$ cat src/rtl/ascii_bcd_stream_packer.sv
// Purpose : packs ASCII decimal digits of one number into a right-justified BCD word with an error code.
// Latency : out_valid rises one cycle after the input transfer carrying in_last.
// Backpr. : in_ready drops while a word waits in OUTPUT; the word holds until out_ready.
//
// Ports:
//   clk, rst_n                  clock, asynchronous active-low reset
//   in_valid/in_ready/in_char   ASCII character stream, in_last marks the final character
//   out_valid/out_ready         packed word handshake
//   out_bcd                     packed BCD (zero when an error was flagged)
//   out_ndig                    digits accepted into the word
//   out_err                     00 ok, 01 non-digit, 10 overflow
module ascii_bcd_stream_packer #(
  parameter int DIGITS = 4,
  localparam int CW = $clog2(DIGITS + 1)
) (
  input  logic                  clk,
  input  logic                  rst_n,
  input  logic                  in_valid,
  output logic                  in_ready,
  input  logic [7:0]            in_char,
  input  logic                  in_last,
  output logic                  out_valid,
  input  logic                  out_ready,
  output logic [4*DIGITS-1:0]   out_bcd,
  output logic [CW-1:0]         out_ndig,
  output logic [1:0]            out_err
);

  typedef enum logic [1:0] {COLLECT, DRAIN, OUTPUT} state_t;

  localparam logic [CW-1:0] DMAX = CW'(DIGITS);

  state_t              state, state_nxt;
  logic                live;      // low during reset and until the first clock after release
  logic [4*DIGITS-1:0] acc, acc_shift;
  logic [CW-1:0]       cnt;
  logic [1:0]          err;
  logic                in_fire, out_fire, is_digit, full, err_hit;

  assign in_ready  = live && (state != OUTPUT);
  assign out_valid = (state == OUTPUT);
  assign in_fire   = in_valid && in_ready;
  assign out_fire  = out_valid && out_ready;
  assign is_digit  = (in_char >= 8'h30) && (in_char <= 8'h39);
  assign full      = (cnt == DMAX);
  // Any character that would set the error code while collecting.
  assign err_hit   = !is_digit || full;

  generate
    if (DIGITS == 1) begin : g_shift1
      assign acc_shift = in_char[3:0];
    end else begin : g_shiftn
      assign acc_shift = {acc[4*DIGITS-5:0], in_char[3:0]};
    end
  endgenerate

  always_ff @(posedge clk or negedge rst_n) begin
    if (!rst_n) begin
      state <= COLLECT;
      live  <= 1'b0;
    end else begin
      state <= state_nxt;
      live  <= 1'b1;
    end
  end

  always_comb begin
    state_nxt = state;
    case (state)
      COLLECT: begin
        if (in_fire) begin
          if (in_last)      state_nxt = OUTPUT;
          else if (err_hit) state_nxt = DRAIN;
        end
      end
      DRAIN:   if (in_fire && in_last) state_nxt = OUTPUT;
      OUTPUT:  if (out_fire) state_nxt = COLLECT;
      default: state_nxt = COLLECT;
    endcase
  end

  // Accumulator, digit count and error code. Only COLLECT updates them, so
  // the first error naturally wins: DRAIN and OUTPUT leave them frozen.
  always_ff @(posedge clk or negedge rst_n) begin
    if (!rst_n) begin
      acc <= '0;
      cnt <= '0;
      err <= 2'b00;
    end else if (out_fire) begin
      acc <= '0;
      cnt <= '0;
      err <= 2'b00;
    end else if (state == COLLECT && in_fire) begin
      if (is_digit && !full) begin
        acc <= acc_shift;
        cnt <= cnt + CW'(1);
      end else if (is_digit) begin
        err <= 2'b10;
      end else begin
        err <= 2'b01;
      end
    end
  end

  // Output fields read as zero except while a word is presented.
  assign out_bcd  = (out_valid && err == 2'b00) ? acc : '0;
  assign out_ndig = out_valid ? cnt : '0;
  assign out_err  = out_valid ? err : 2'b00;

endmodule
$ cat config.mk
export PLATFORM = asap7
export DESIGN_NAME = ascii_bcd_stream_packer
export DESIGN_NICKNAME = d
export VERILOG_FILES = /design/src/rtl/ascii_bcd_stream_packer.sv
export SDC_FILE = /design/constraint.sdc
export NUM_CORES = 1
export LEC_CHECK = 0
export ABC_AREA = 1
export BUFFER_PORTS_ARGS = -buffer_cell BUFx2_ASAP7_75t_R
export CORE_MARGIN = 1
export CORE_UTILIZATION = 55
export CORNER = WC
export DETAILED_ROUTE_END_ITERATION = 16
export GPL_ROUTABILITY_DRIVEN = 0
export PLACE_DENSITY = 0.81
export SYNTH_ARGS = -nofsm -noshare
export SYNTH_HDL_FRONTEND = slang
export SYNTH_SLANG_ARGS = --single-unit
$ cat constraint.sdc
# times in ps, capacitances in fF
create_clock -name clk -period 445 [get_ports clk]
set_input_delay 133.5 -clock clk [delete_from_list [all_inputs] [get_ports clk]]
set_output_delay 133.5 -clock clk [all_outputs]
set_load 10 [all_outputs]
$ cat asap7_excerpts/config.mk
# Some lines of asap7/config.mk
# The design's config.mk overrides what is set with ?=.
export DONT_USE_CELLS          = *x1p*_ASAP7* *xp*_ASAP7*
export DONT_USE_CELLS          += SDF* ICG*
export MIN_ROUTING_LAYER       ?= M2
export MIN_CLK_ROUTING_LAYER   ?= M4
export MAX_ROUTING_LAYER       ?= M7
$ cat asap7_excerpts/tech.lef
# Some lines of asap7/lef/asap7_tech_1x_201209.lef
LAYER M2
  TYPE ROUTING ;
  DIRECTION HORIZONTAL ;
  WIDTH 0.018 ;
  PITCH 0.045 0.036 ;
END M2
LAYER M3
  TYPE ROUTING ;
  DIRECTION VERTICAL ;
  PITCH 0.036 ;
  WIDTH 0.018 ;
END M3
LAYER M4
  TYPE ROUTING ;
  DIRECTION HORIZONTAL ;
  PITCH 0.048 ;
  WIDTH 0.024 ;
END M4
LAYER M5
  TYPE ROUTING ;
  DIRECTION VERTICAL ;
  PITCH 0.048 ;
  WIDTH 0.024 ;
END M5
LAYER M6
  TYPE ROUTING ;
  DIRECTION HORIZONTAL ;
  PITCH 0.064 ;
  WIDTH 0.032 ;
END M6
LAYER M7
  TYPE ROUTING ;
  DIRECTION VERTICAL ;
  PITCH 0.064 ;
  WIDTH 0.032 ;
  TYPE ROUTING ;
  DIRECTION VERTICAL ;
END M7
# Some lines of asap7/lef/asap7sc7p5t_28_R_1x_220121a.lef
SITE asap7sc7p5t
  CLASS CORE ;
  SIZE 0.054 BY 0.270 ;
END asap7sc7p5t
$ cat asap7_excerpts/setRC.tcl
# Some lines of asap7/setRC.tcl
# Resistance in kohm and capacitance in fF, per um of wire. Final timing uses extracted values instead.
set_layer_rc -layer M2 -resistance 4.62311E-02 -capacitance 1.84542E-01
set_layer_rc -layer M3 -resistance 3.63251E-02 -capacitance 1.53955E-01
set_layer_rc -layer M4 -resistance 2.03083E-02 -capacitance 1.89434E-01
set_layer_rc -layer M5 -resistance 1.93005E-02 -capacitance 1.71593E-01
set_layer_rc -layer M6 -resistance 1.18619E-02 -capacitance 1.76146E-01
set_layer_rc -layer M7 -resistance 1.25311E-02 -capacitance 1.47030E-01
set_wire_rc -signal -resistance 3.23151E-02 -capacitance 1.73323E-01
set_wire_rc -clock -resistance 5.13971E-02 -capacitance 1.44549E-01
$ cat asap7_excerpts/cells.lib
/* Excerpt of the cell library that the flow read, with its values unchanged. It holds, for a
   selection of cell families, the type with the most instances after synthesis (run 1). Some cells
   of the worst setup path after synthesis (run 1) are included. Some of that path's arcs have their
   delay table, with only the index points near the path's slews and loads. Units and nominal
   conditions, the same in each file, are given once. Everything else is left out. */
/* asap7/lib/NLDM/asap7sc7p5t_INVBUF_RVT_SS_nldm_220122.lib.gz */
library (asap7sc7p5t_INVBUF_RVT_SS_nldm_211120) {
  delay_model : table_lookup;
  capacitive_load_unit (1,ff);
  leakage_power_unit : "1pW";
  time_unit : "1ps";
  voltage_unit : "1V";
  input_threshold_pct_fall : 50;
  input_threshold_pct_rise : 50;
  nom_temperature : 100;
  nom_voltage : 0.63;
  output_threshold_pct_fall : 50;
  output_threshold_pct_rise : 50;
  slew_lower_threshold_pct_fall : 10;
  slew_lower_threshold_pct_rise : 10;
  slew_upper_threshold_pct_fall : 90;
  slew_upper_threshold_pct_rise : 90;
  operating_conditions (PVT_0P63V_100C) {
    process : 1;
    temperature : 100;
    voltage : 0.63;
  }
  lu_table_template (delay_template_7x7_x1) {
    variable_1 : input_net_transition;
    variable_2 : total_output_net_capacitance;
  }
  cell (BUFx3_ASAP7_75t_R) {
    area : 0.08748;
    pin (Y) {
      direction : output;
      function : "A";
      max_capacitance : 92.16;
      timing () {
        related_pin : "A";
        timing_sense : positive_unate;
        timing_type : combinational;
        cell_rise (delay_template_7x7_x1) {
          index_1 ("10, 20, 40, 80");
          index_2 ("1.44, 2.88, 5.76, 11.52");
          values ( \
            "23.3848, 27.1437, 33.8478, 46.5008", \
            "27.1431, 30.8771, 37.5719, 50.2205", \
            "33.8486, 37.6256, 44.2903, 56.9299", \
            "43.5504, 47.4832, 54.324, 67.0602" \
          );
        }
      }
    }
    pin (A) {
      direction : input;
      capacitance : 0.587707;
    }
  }
  cell (INVx1_ASAP7_75t_R) {
    area : 0.04374;
    leakage_power () {
      value : 707.158;
    }
    pin (Y) {
      direction : output;
      function : "!A";
      max_capacitance : 46.08;
    }
    pin (A) {
      direction : input;
      capacitance : 0.578766;
    }
  }
  cell (INVx2_ASAP7_75t_R) {
    area : 0.05832;
    pin (Y) {
      direction : output;
      function : "!A";
      max_capacitance : 92.16;
      timing () {
        related_pin : "A";
        timing_sense : negative_unate;
        timing_type : combinational;
        cell_fall (delay_template_7x7_x1) {
          index_1 ("10, 20, 40, 80");
          index_2 ("2.88, 5.76");
          values ( \
            "13.0007, 20.0403", \
            "16.7959, 23.8112", \
            "22.8326, 31.5101", \
            "31.2309, 43.3065" \
          );
        }
      }
    }
    pin (A) {
      direction : input;
      capacitance : 1.10936;
    }
  }
}
/* asap7/lib/NLDM/asap7sc7p5t_OA_RVT_SS_nldm_211120.lib.gz */
library (asap7sc7p5t_OA_RVT_SS_nldm_211120) {
  cell (OAI21x1_ASAP7_75t_R) {
    area : 0.11664;
    leakage_power () {
      value : 1909.21;
    }
    pin (Y) {
      direction : output;
      function : "(!A1 * !A2) + (!B)";
      max_capacitance : 46.08;
    }
    pin (A1) {
      direction : input;
      capacitance : 1.02824;
    }
    pin (A2) {
      direction : input;
      capacitance : 0.874367;
    }
    pin (B) {
      direction : input;
      capacitance : 1.16756;
    }
  }
}
/* asap7/lib/NLDM/asap7sc7p5t_SEQ_RVT_SS_nldm_220123.lib */
library (asap7sc7p5t_SEQ_RVT_SS_nldm_220123) {
  lu_table_template (delay_template_7x7) {
    variable_1 : input_net_transition;
    variable_2 : total_output_net_capacitance;
  }
  cell (DFFASRHQNx1_ASAP7_75t_R) {
    area : 0.37908;
    leakage_power () {
      value : 4004.39;
    }
    pin (QN) {
      direction : output;
      function : "IQN";
      max_capacitance : 46.08;
      timing () {
        related_pin : "CLK";
        timing_sense : non_unate;
        timing_type : rising_edge;
        cell_rise (delay_template_7x7) {
          index_1 ("5, 10");
          index_2 ("0.72, 1.44, 2.88");
          values ( \
            "75.4111, 83.5419, 97.0244", \
            "77.2531, 85.3986, 98.8772" \
          );
        }
      }
    }
    pin (CLK) {
      direction : input;
      capacitance : 0.433982;
    }
    pin (D) {
      direction : input;
      capacitance : 0.527811;
    }
    pin (RESETN) {
      direction : input;
      capacitance : 0.704025;
    }
    pin (SETN) {
      direction : input;
      capacitance : 1.02641;
    }
    ff (IQN,IQNN) {
      clear : "!SETN";
      clocked_on : "CLK";
      next_state : "!D";
      preset : "!RESETN";
    }
  }
}
/* asap7/lib/NLDM/asap7sc7p5t_SIMPLE_RVT_SS_nldm_211120.lib.gz */
library (asap7sc7p5t_SIMPLE_RVT_SS_nldm_211120) {
  lu_table_template (delay_template_7x7_x1) {
    variable_1 : input_net_transition;
    variable_2 : total_output_net_capacitance;
  }
  cell (AND2x2_ASAP7_75t_R) {
    area : 0.08748;
    leakage_power () {
      value : 2258.46;
    }
    pin (Y) {
      direction : output;
      function : "(A * B)";
      max_capacitance : 92.16;
      timing () {
        related_pin : "B";
        timing_sense : positive_unate;
        timing_type : combinational;
        cell_rise (delay_template_7x7_x1) {
          index_1 ("20, 40, 80");
          index_2 ("5.76, 11.52, 23.04");
          values ( \
            "48.544, 67.4141, 104.511", \
            "54.791, 73.6516, 110.788", \
            "64.3634, 83.3068, 120.4" \
          );
        }
      }
    }
    pin (A) {
      direction : input;
      capacitance : 0.447496;
    }
    pin (B) {
      direction : input;
      capacitance : 0.490388;
    }
  }
  cell (NAND3x1_ASAP7_75t_R) {
    area : 0.16038;
    leakage_power () {
      value : 1108.92;
    }
    pin (Y) {
      direction : output;
      function : "(!A) + (!B) + (!C)";
      max_capacitance : 46.08;
    }
    pin (A) {
      direction : input;
      capacitance : 1.2053;
    }
    pin (B) {
      direction : input;
      capacitance : 1.17111;
    }
    pin (C) {
      direction : input;
      capacitance : 1.11928;
    }
  }
  cell (NOR2x1_ASAP7_75t_R) {
    area : 0.08748;
    pin (Y) {
      direction : output;
      function : "(!A * !B)";
      max_capacitance : 46.08;
      timing () {
        related_pin : "B";
        timing_sense : negative_unate;
        timing_type : combinational;
        cell_rise (delay_template_7x7_x1) {
          index_1 ("20, 40");
          index_2 ("2.88, 5.76, 11.52");
          values ( \
            "30.6211, 48.9933, 85.4895", \
            "36.9603, 55.316, 91.9271" \
          );
        }
      }
    }
    pin (A) {
      direction : input;
      capacitance : 0.940205;
    }
    pin (B) {
      direction : input;
      capacitance : 0.955654;
    }
  }
}
-- After elaboration in Yosys (flattened, before gate mapping)
Index checks and enable logic that the tools add are counted.
- input bits: 13
- register bits after elaboration: 24
- output and inout port bits: 23
- logic and storage cells: 54
- order comparisons: 2
- equal/unequal tests: 9
- add/subtract/negate cells: 1
- mux-type cells: 19
- reductions and logical operators: 18
- operators with widths (operator ; number):
    16-bit two-way mux ; 4
    2-bit two-way mux ; 10
    3-bit two-way mux ; 4
    8-bit by 6-bit >= comparator with 1-bit output (second input constant) ; 1
    8-bit by 6-bit <= comparator with 1-bit output (second input constant) ; 1
    1-bit logical AND ; 8
    2-bit != test (second input constant) ; 4
    2-bit one-hot mux with 3 select lines ; 1
    2-bit zero test ; 2
    2-bit AND reduction ; 2
    4-bit AND reduction ; 1
    2-bit nonzero test ; 2
    3-bit by 1-bit adder with 3-bit output (second input constant) ; 1
    3-bit equality test (second input constant) ; 1
    3-bit != test (second input constant) ; 1
    2-bit by 1-bit equality test with 1-bit output (second input constant) ; 1
    2-bit equality test (second input constant) ; 1
    1-bit zero test ; 2
    2-bit by 1-bit != test with 1-bit output (second input constant) ; 1
    1-bit logical OR ; 1

-- Logic depth before layout (Yosys ltp)
Gate-level depths: netlist (run 1).
- word-level depth: 8
- gate-level depth with buffers: 7
- gate-level depth less buffers: 7

-- Worst setup path before layout (run 1)
No wires, ideal clock.
- kind: register to output
- start point: register state[0]
- end point: output port out_bcd[0]
- buffers on the path: 2
- slack: -110.6 ps
- required time: 311.5 ps
- cell stages (with the launch flop): 7
- arrival: 422.1 ps
- path through: DFFASRHQNx1 BUFx3 INVx2 NOR2x1 AND3x1 BUFx3 AND2x2
- word-level cells in the longest chain between the ends: 3
- ends and longest elaborated chain (element ; RTL line ; source):
    from (decl) ; 33 ; state_t state, state_nxt;
    from (signal assigned) ; 62 ; state <= state_nxt;
    2-bit equality test ; 41 ; assign out_valid = (state == OUTPUT);
    named net out_valid ; 22 ; output logic out_valid,
    1-bit logical AND ; 106 ; assign out_bcd = (out_valid && err == 2'b00) ? acc : '0;
    16-bit two-way mux ; 106 ;
    to (decl) ; 24 ; output logic [4*DIGITS-1:0] out_bcd,
The timed path passes the listed nets, and every way through them passes these cells.

-- Worst setup path after layout (run 1)
- start point: register state[0]
- end point: output port out_bcd[0]
- word-level cells in the longest chain between the ends: 3
- ends and longest elaborated chain (element ; RTL line):
    2-bit equality test ; 41
    1-bit logical AND ; 106
    16-bit two-way mux ; 106
Every way passes these cells.

-- Use of the excerpt's cells after synthesis (run 1)
- instances and area (library cell ; number ; area (µm²)):
    INVx1 ; 27 ; 1.181
    DFFASRHQNx1 ; 24 ; 9.098
    NAND3x1 ; 20 ; 3.208
    OAI21x1 ; 19 ; 2.216
    AND2x2 ; 19 ; 1.662
    NOR2x1 ; 8 ; 0.700
    BUFx3 ; 3 ; 0.262
    INVx2 ; 3 ; 0.175
    other types (12) ; 41 ; 3.893
    all cells ; 164 ; 22.395

-- Worst setup path after synthesis (run 1), arc by arc
No wires, ideal clock.
- kind: register to output
- launch clock arrival: 0.0 ps
- arc by arc (library cell ; timing arc ; edges ; input transition (ps) ; load (fF) ; cell delay (ps)):
    DFFASRHQNx1 ; CLK to QN ; rise to rise ; 0.0 ; 1.10 ; 77.8
    BUFx3 ; A to Y ; rise to rise ; 36.1 ; 6.17 ; 43.9
    INVx2 ; A to Y ; rise to fall ; 35.6 ; 3.08 ; 22.1
    NOR2x1 ; B to Y ; fall to rise ; 23.2 ; 10.55 ; 80.4
    AND3x1 ; A to Y ; rise to rise ; 156.2 ; 3.53 ; 84.8
    BUFx3 ; A to Y ; rise to rise ; 60.8 ; 4.90 ; 47.5
    AND2x2 ; B to Y ; rise to rise ; 30.6 ; 10.00 ; 65.8
- arrival: 422.1 ps
- required time: 311.5 ps
- slack: -110.6 ps

==> results.json, run 1 <==
{
  "vias": 1651,
  "die_area_um2": 70.2,
  "setup_viol": 22,
  "ir_drop_mv": 3.61,
  "drc_errors": 0,
  "synth.cell_area_um2": 22.4,
  "crit_path_max_incr_delay_ps": 126,
  "relSlewSlack_pct": 47.7,
  "via_per_inst": 5.94,
  "crit_family": "flip-flops",
  "reg2reg_slack_ps": 26,
  "async_flop_share_pct": 100,
  "min_period_ps": 509,
  "critPathCaptureType": "output pin",
  "slew_violations": 0,
  "rows": 23,
  "synth_top_area_share_pct": 40.6,
  "initialDrtViolationCount": 41,
  "cp_max_fo": 8,
  "p_leak_uw": 0.518,
  "post-dp-hpwl_um": 322,
  "crit_required_ps": 312,
  "ys.flop_type": "DFFASRHQNx1",
  "fin_hold_ws_ps": 75.0,
  "wire_per_inst_um": 1.68,
  "worstPathArrival_ps": 375,
  "crit_chain": "INVx5 -> NOR2x2 -> AND3x4 -> AND2x4 -> BUFx12f",
  "synth_cell_types": 20,
  "n_antenna_cell": 0,
  "fin_cells": 278,
  "path_buf_inv": 2,
  "netlist.top_cell.by_area": "DFFASRHQNx1",
  "syn-mean-instance-area_um2": 0.137,
  "core_area_um2": 39.2,
  "maxCapViolations": 0,
  "start_util_pct": 57.1,
  "grt_max_degree": 25,
  "cts_tree": "built",
  "synthToLayoutAreaGrowth_pct": 43.8,
  "numCtsBuffers": 3,
  "synthTopCellsByCount": "INVx1, DFFASRHQNx1, NAND3x1",
  "violations": "negative setup slack",
  "grt_setup_unrepaired": "true",
  "ys_warn_count": 1,
  "fin_crit_sh_pct": 114,
  "outcome": "complete, but fails checks",
  "drive_gt1_share_pct": 34.1,
  "dp.cells": 269,
  "clock_skew_ps": 6.93,
  "dr_wl_m3_um": 266,
  "io_pins": 36,
  "port_buffers": 35,
  "fmax_ghz": 1.96,
  "synth-seq-area-share_pct": 40.6,
  "clkSinkCount": 24,
  "grt_usage_pct": 8.83,
  "first_global_vias": 1655,
  "yosys-top-cells-area": "DFFASRHQNx1, NAND3x1, OAI21x1",
  "utilization_pct": 82.1,
  "routed_wl_um": 467,
  "die_x_um": 8.38,
  "grt_pass1_wl_um": 774,
  "m2Wirelength_um": 143,
  "finalHoldViolations": 0,
  "synthCells": 164,
  "total_power_uw": 232,
  "crit_path_start_kind": "flop",
  "clock_latency_ps": 74,
  "min_path_type": "in -> async",
  "yosysMostFrequentCell": "INVx1",
  "cts_max_level": 1,
  "grt-ovfl-total": 0,
  "firstDrtPassIters": 2,
  "worst_path_max_delay_cell": "DFFASRHQNx1",
  "die_h_um": 8.38,
  "tightest_slew_ps": 167,
  "clk_pin_slew_ps": 67,
  "m4_length_um": 42,
  "fin_nets": 246,
  "timing.final.ws_setup_ps": -64.0,
  "ant_nets": 0,
  "root_buffer": "BUFx2",
  "p_per_area_nw_per_um2": 7210,
  "critPathKind": "reg -> out",
  "ys_seq_elements": 24,
  "clk_path_buf_depth": 2
}
where the power goes:
group,switching [µW],internal [µW],total (µW),leakage (µW)
clock,15.7,6.30,22.1,0.00389
sequential,17.3,69.9,87.3,0.0490
combinational,74.4,48.0,123,0.466
worst reg2reg max path, stage by stage, from the launching register on:
cell and delay (ps):
DFFASRHQNx1 126, BUFx2 46, BUFx6f 31, AND3x1 42, INVx2 30, OAI21x1 38, BUFx6f 51, OAI21x1 28
repair_timing:
item / in CTS / in global routing
setup buffers: 3 / 1
gates cloned: 1 / 0
pin swaps: 1 / 2
endpoints found under the hold margin: 0 / 0
hold buffers: 0 / 0
gates resized for setup: 84 / 3
endpoints found under the setup margin: 22 / 24
state kept, by name, indices dropped and copies added, names as in the netlist:
register,cells
err,2
state,2
cnt,3
live,1
acc,16
area by class of cell:
class | count | area, µm²
Sequential cell | 24 | 9.10
Fill cell | 152 | 7.03
Clock buffer | 3 | 0.219
Inverter | 30 | 1.43
Timing Repair Buffer | 46 | 6.60
Tie cell | 25 | 1.09
Tap cell | 46 | 1.34
Multi-Input combinational cell | 103 | 12.3
Clock inverter | 1 | 0.0729
stage by stage:
stage | instance area [µm²] | worst slack, ps | setup TNS [ps]
2_1_floorplan | 24.5 | -20.9 | -219
3_3_place_gp | 28.2 | 8.28 | 0
3_5_place_dp | 28.2 | 6.90 | 0
4_1_cts | 31.9 | -60.1 | -1142
5_1_grt | 32.2 | -72.9 | -1381
6_report | 32.2 | -64.0 | -1170
cells by family after synthesis:
family	Yosys count	synth area share, %
AOI/OAI and AO/OA	30	15.3
buffers and inverters	37	8.85
DFF	24	40.6
other	1	0.195
and+or+nand+nor	72	35.0
cell usage in the layout, fill, tap and decap left out:
cell type | netlist | final
AND2x2 | 19 | 7
AND2x4 | 0 | 12
AND3x1 | 9 | 8
AND3x4 | 0 | 2
AND4x1 | 1 | 1
AO21x1 | 1 | 1
AOI21x1 | 7 | 7
BUFx12f | 0 | 12
BUFx2 | 3 | 22
BUFx3 | 3 | 2
BUFx6f | 1 | 13
DFFASRHQNx1 | 24 | 24
INVx1 | 27 | 27
INVx2 | 3 | 1
INVx3 | 0 | 1
INVx4 | 0 | 1
INVx5 | 0 | 1
NAND2x1 | 12 | 12
NAND3x1 | 20 | 20
NOR2x1 | 8 | 7
NOR2x2 | 0 | 1
NOR3x1 | 1 | 1
OA21x2 | 3 | 3
OAI21x1 | 19 | 19
OR2x2 | 1 | 1
OR3x1 | 1 | 1
TIEHIx1 | 1 | 25
path summary, 6_finish.rpt:
kind	from	cells past startpoint	to
setup / recovery	state[0]$_DFFE_PN0P_	5	out_bcd[0]
hold / removal	rst_n	1	acc[13]$_DFFE_PN0P_
setup reg to reg	state[0]$_DFFE_PN0P_	7	acc[12]$_DFFE_PN0P_
hold reg to reg	acc[8]$_DFFE_PN0P_	1	acc[8]$_DFFE_PN0P_
max in group asynchronous	rst_n	1	cnt[0]$_DFFE_PN0P_
min in group clk	acc[8]$_DFFE_PN0P_	1	acc[8]$_DFFE_PN0P_
metal layers:
layer  share of wire [%]  up-vias  track usage [%]
M7                     0        -                0
M4                   9.0       24             2.46
M2                    31      903             17.0
M3                    57       95             20.5
M5                   3.2        0             2.90
M1                     -      629                -
M6                     0        0                0
(Power assumes the default switching activity.)
==> inputs of run 2 (changes only) <==
- CORE_ASPECT_RATIO: default -> 1.2
==> results.json, run 2 (synthesis gave the netlist of run 1 again) <==
{
  "outcome": "complete, but fails checks",
  "violations": "negative setup slack",
  "start_util_pct": 57.4,
  "relSlewSlack_pct": 47.1,
  "clk_pin_slew_ps": 70,
  "crit_start": "state[0]$_DFFE_PN0P_",
  "clock_latency_ps": 76,
  "grt_usage_pct": 8.59,
  "worst_path_max_delay_cell": "DFFASRHQNx1",
  "setup_viol": 41,
  "top_regs": "acc: 16 flops, cnt: 3 flops",
  "ir_drop_mv": 3.79,
  "critPathKind": "reg -> out",
  "firstDrtPassIters": 2,
  "die_h_um": 8.99,
  "maxCapViolations": 0,
  "rows": 25,
  "routed_wl_um": 457,
  "via_per_inst": 5.91,
  "finalHoldViolations": 0,
  "path_buf_inv": 2,
  "drive_gt1_share_pct": 36.3,
  "n_fill_cell": 163,
  "switching_share_pct": 45.0,
  "cts_max_level": 1,
  "grt_setup_unrepaired": "true",
  "io_pins": 36,
  "clk_path_buf_depth": 2,
  "numCtsBuffers": 3,
  "comb_power_share_pct": 54.8,
  "vias": 1713,
  "intPower_uw": 132,
  "r2r-start": "state[0]$_DFFE_PN0P_",
  "root_buffer": "BUFx2",
  "synthToLayoutAreaGrowth_pct": 46.1,
  "core_area_um2": 39.0,
  "grt_max_degree": 25,
  "clkSinkCount": 24,
  "reg2reg_slack_ps": -33,
  "regMostFlops": "acc",
  "stdcell_area_um2": 32.7,
  "clock_skew_ps": 10.5,
  "switchingPower_uw": 109,
  "port_buffers": 35,
  "seq_power_share_pct": 36.0,
  "fin_crit_sh_pct": 115,
  "initialDrtViolationCount": 57,
  "crit_family": "flip-flops",
  "first_global_vias": 1724,
  "crit_path_start_kind": "flop",
  "die_x_um": 7.83,
  "grt-ovfl-total": 0,
  "power_frac_clock_pct": 9.2,
  "drc_errors": 0,
  "fin_nets": 254,
  "tightest_slew_ps": 169,
  "placed_area_um2": 28.4,
  "min_period_ps": 512,
  "final_common_cell": "INVx1",
  "critPathCaptureType": "output pin",
  "crit_path_max_incr_delay_ps": 130,
  "p_leak_uw": 0.515,
  "cp_max_fo": 8,
  "p_per_area_nw_per_um2": 7380,
  "post-dp-hpwl_um": 327,
  "n_antenna_cell": 0,
  "fmax_ghz": 1.95,
  "grt_pass1_wl_um": 770,
  "die_area_um2": 70.3,
  "slew_violations": 0,
  "layout_common_cells": "INVx1, BUFx2, TIEHIx1",
  "crit_chain": "INVx5 -> NOR2x2 -> AND3x4 -> AND2x2 -> BUFx6f",
  "worstPathArrival_ps": 378,
  "ant_nets": 0,
  "wire_per_inst_um": 1.58,
  "cts_tree": "built",
  "utilization_pct": 83.9,
  "min_path_type": "in -> async",
  "timing.final.ws_setup_ps": -66.6,
  "crit_required_ps": 312,
  "postCtsHoldBufs": 0,
  "reg2reg_depth": 8,
  "largest_register_ffs": 16,
  "r2r_end": "acc[9]$_DFFE_PN0P_"
}
-- run 2: layout make-up --
cell class / instances / area (µm²) / area share [%]
clock buffers: 3 / 0.219 / 0.668
clock inverters: 1 / 0.0729 / 0.223
inverters: 30 / 1.41 / 4.32
multi-input cells: 103 / 12.2 / 37.4
flip-flops and latches: 24 / 9.10 / 27.8
well taps: 50 / 1.46 / 4.46
tie cells: 25 / 1.09 / 3.34
repair buffers: 54 / 7.13 / 21.8
-- run 2: power by group through the flow --
stage                     registers [µW]  logic (µW)  clock network (µW)
after global routing                88.2         138                23.5
after CTS                           86.7         126                22.0
after floorplan                     86.0        91.9                   0
after global placement              87.3         103                   0
final                               86.9         132                22.1
after detailed placement            88.0         105                   0
-- run 2: layer usage --
metal	share of wire [%]	global-route usage, %	vias up	wire [µm]
M1	-	-	645	-
M2	32	16.6	946	148
M3	54	19.5	105	247
M4	10	3.05	17	47
M5	3.1	2.22	0	14
M6	0	0	0	0
M7	0	0	-	0
-- run 2: worst max path at each step --
stage             endpoint  slack (ps)  cells after the start
2_1_floorplan   out_bcd[0]         -21                      6
3_3_place_gp    out_bcd[5]          10                      5
3_5_place_dp    out_bcd[4]           3                      5
4_1_cts        out_bcd[15]         -60                      5
5_1_grt        out_bcd[11]         -74                      5
6_report       out_bcd[11]         -67                      5
-- run 2: repair_timing --
action / 4_1_cts / 5_1_grt
resized for setup: 85 / 3
cloned: 2 / 0
setup buffers: 6 / 4
setup endpoints to repair: 22 / 23
pin swaps: 1 / 2
-- run 2: worst reg2reg max path, stage delays in order, from the launching register on --
cell and delay, ps:
DFFASRHQNx1 124, BUFx3 46, BUFx6f 25, BUFx2 26
BUFx2 29, AND4x1 56, BUFx2 87, NAND3x1 37
OAI21x1 16
-- run 2: metrics by stage --
step / hold slack (ps) / TNS (ps) / cells / power (µW) / setup WS, ps
finish: 74.6 / -1672 / 290 / 241 / -66.6
global route: 76.4 / -1994 / 290 / 249 / -74.0
CTS: 74.8 / -1161 / 286 / 235 / -60.3
detailed placement: 82.4 / 0 / 274 / 193 / 2.62
global placement: 81.2 / 0 / 274 / 190 / 9.88
floorplan: 79.6 / -219 / 188 / 178 / -20.9
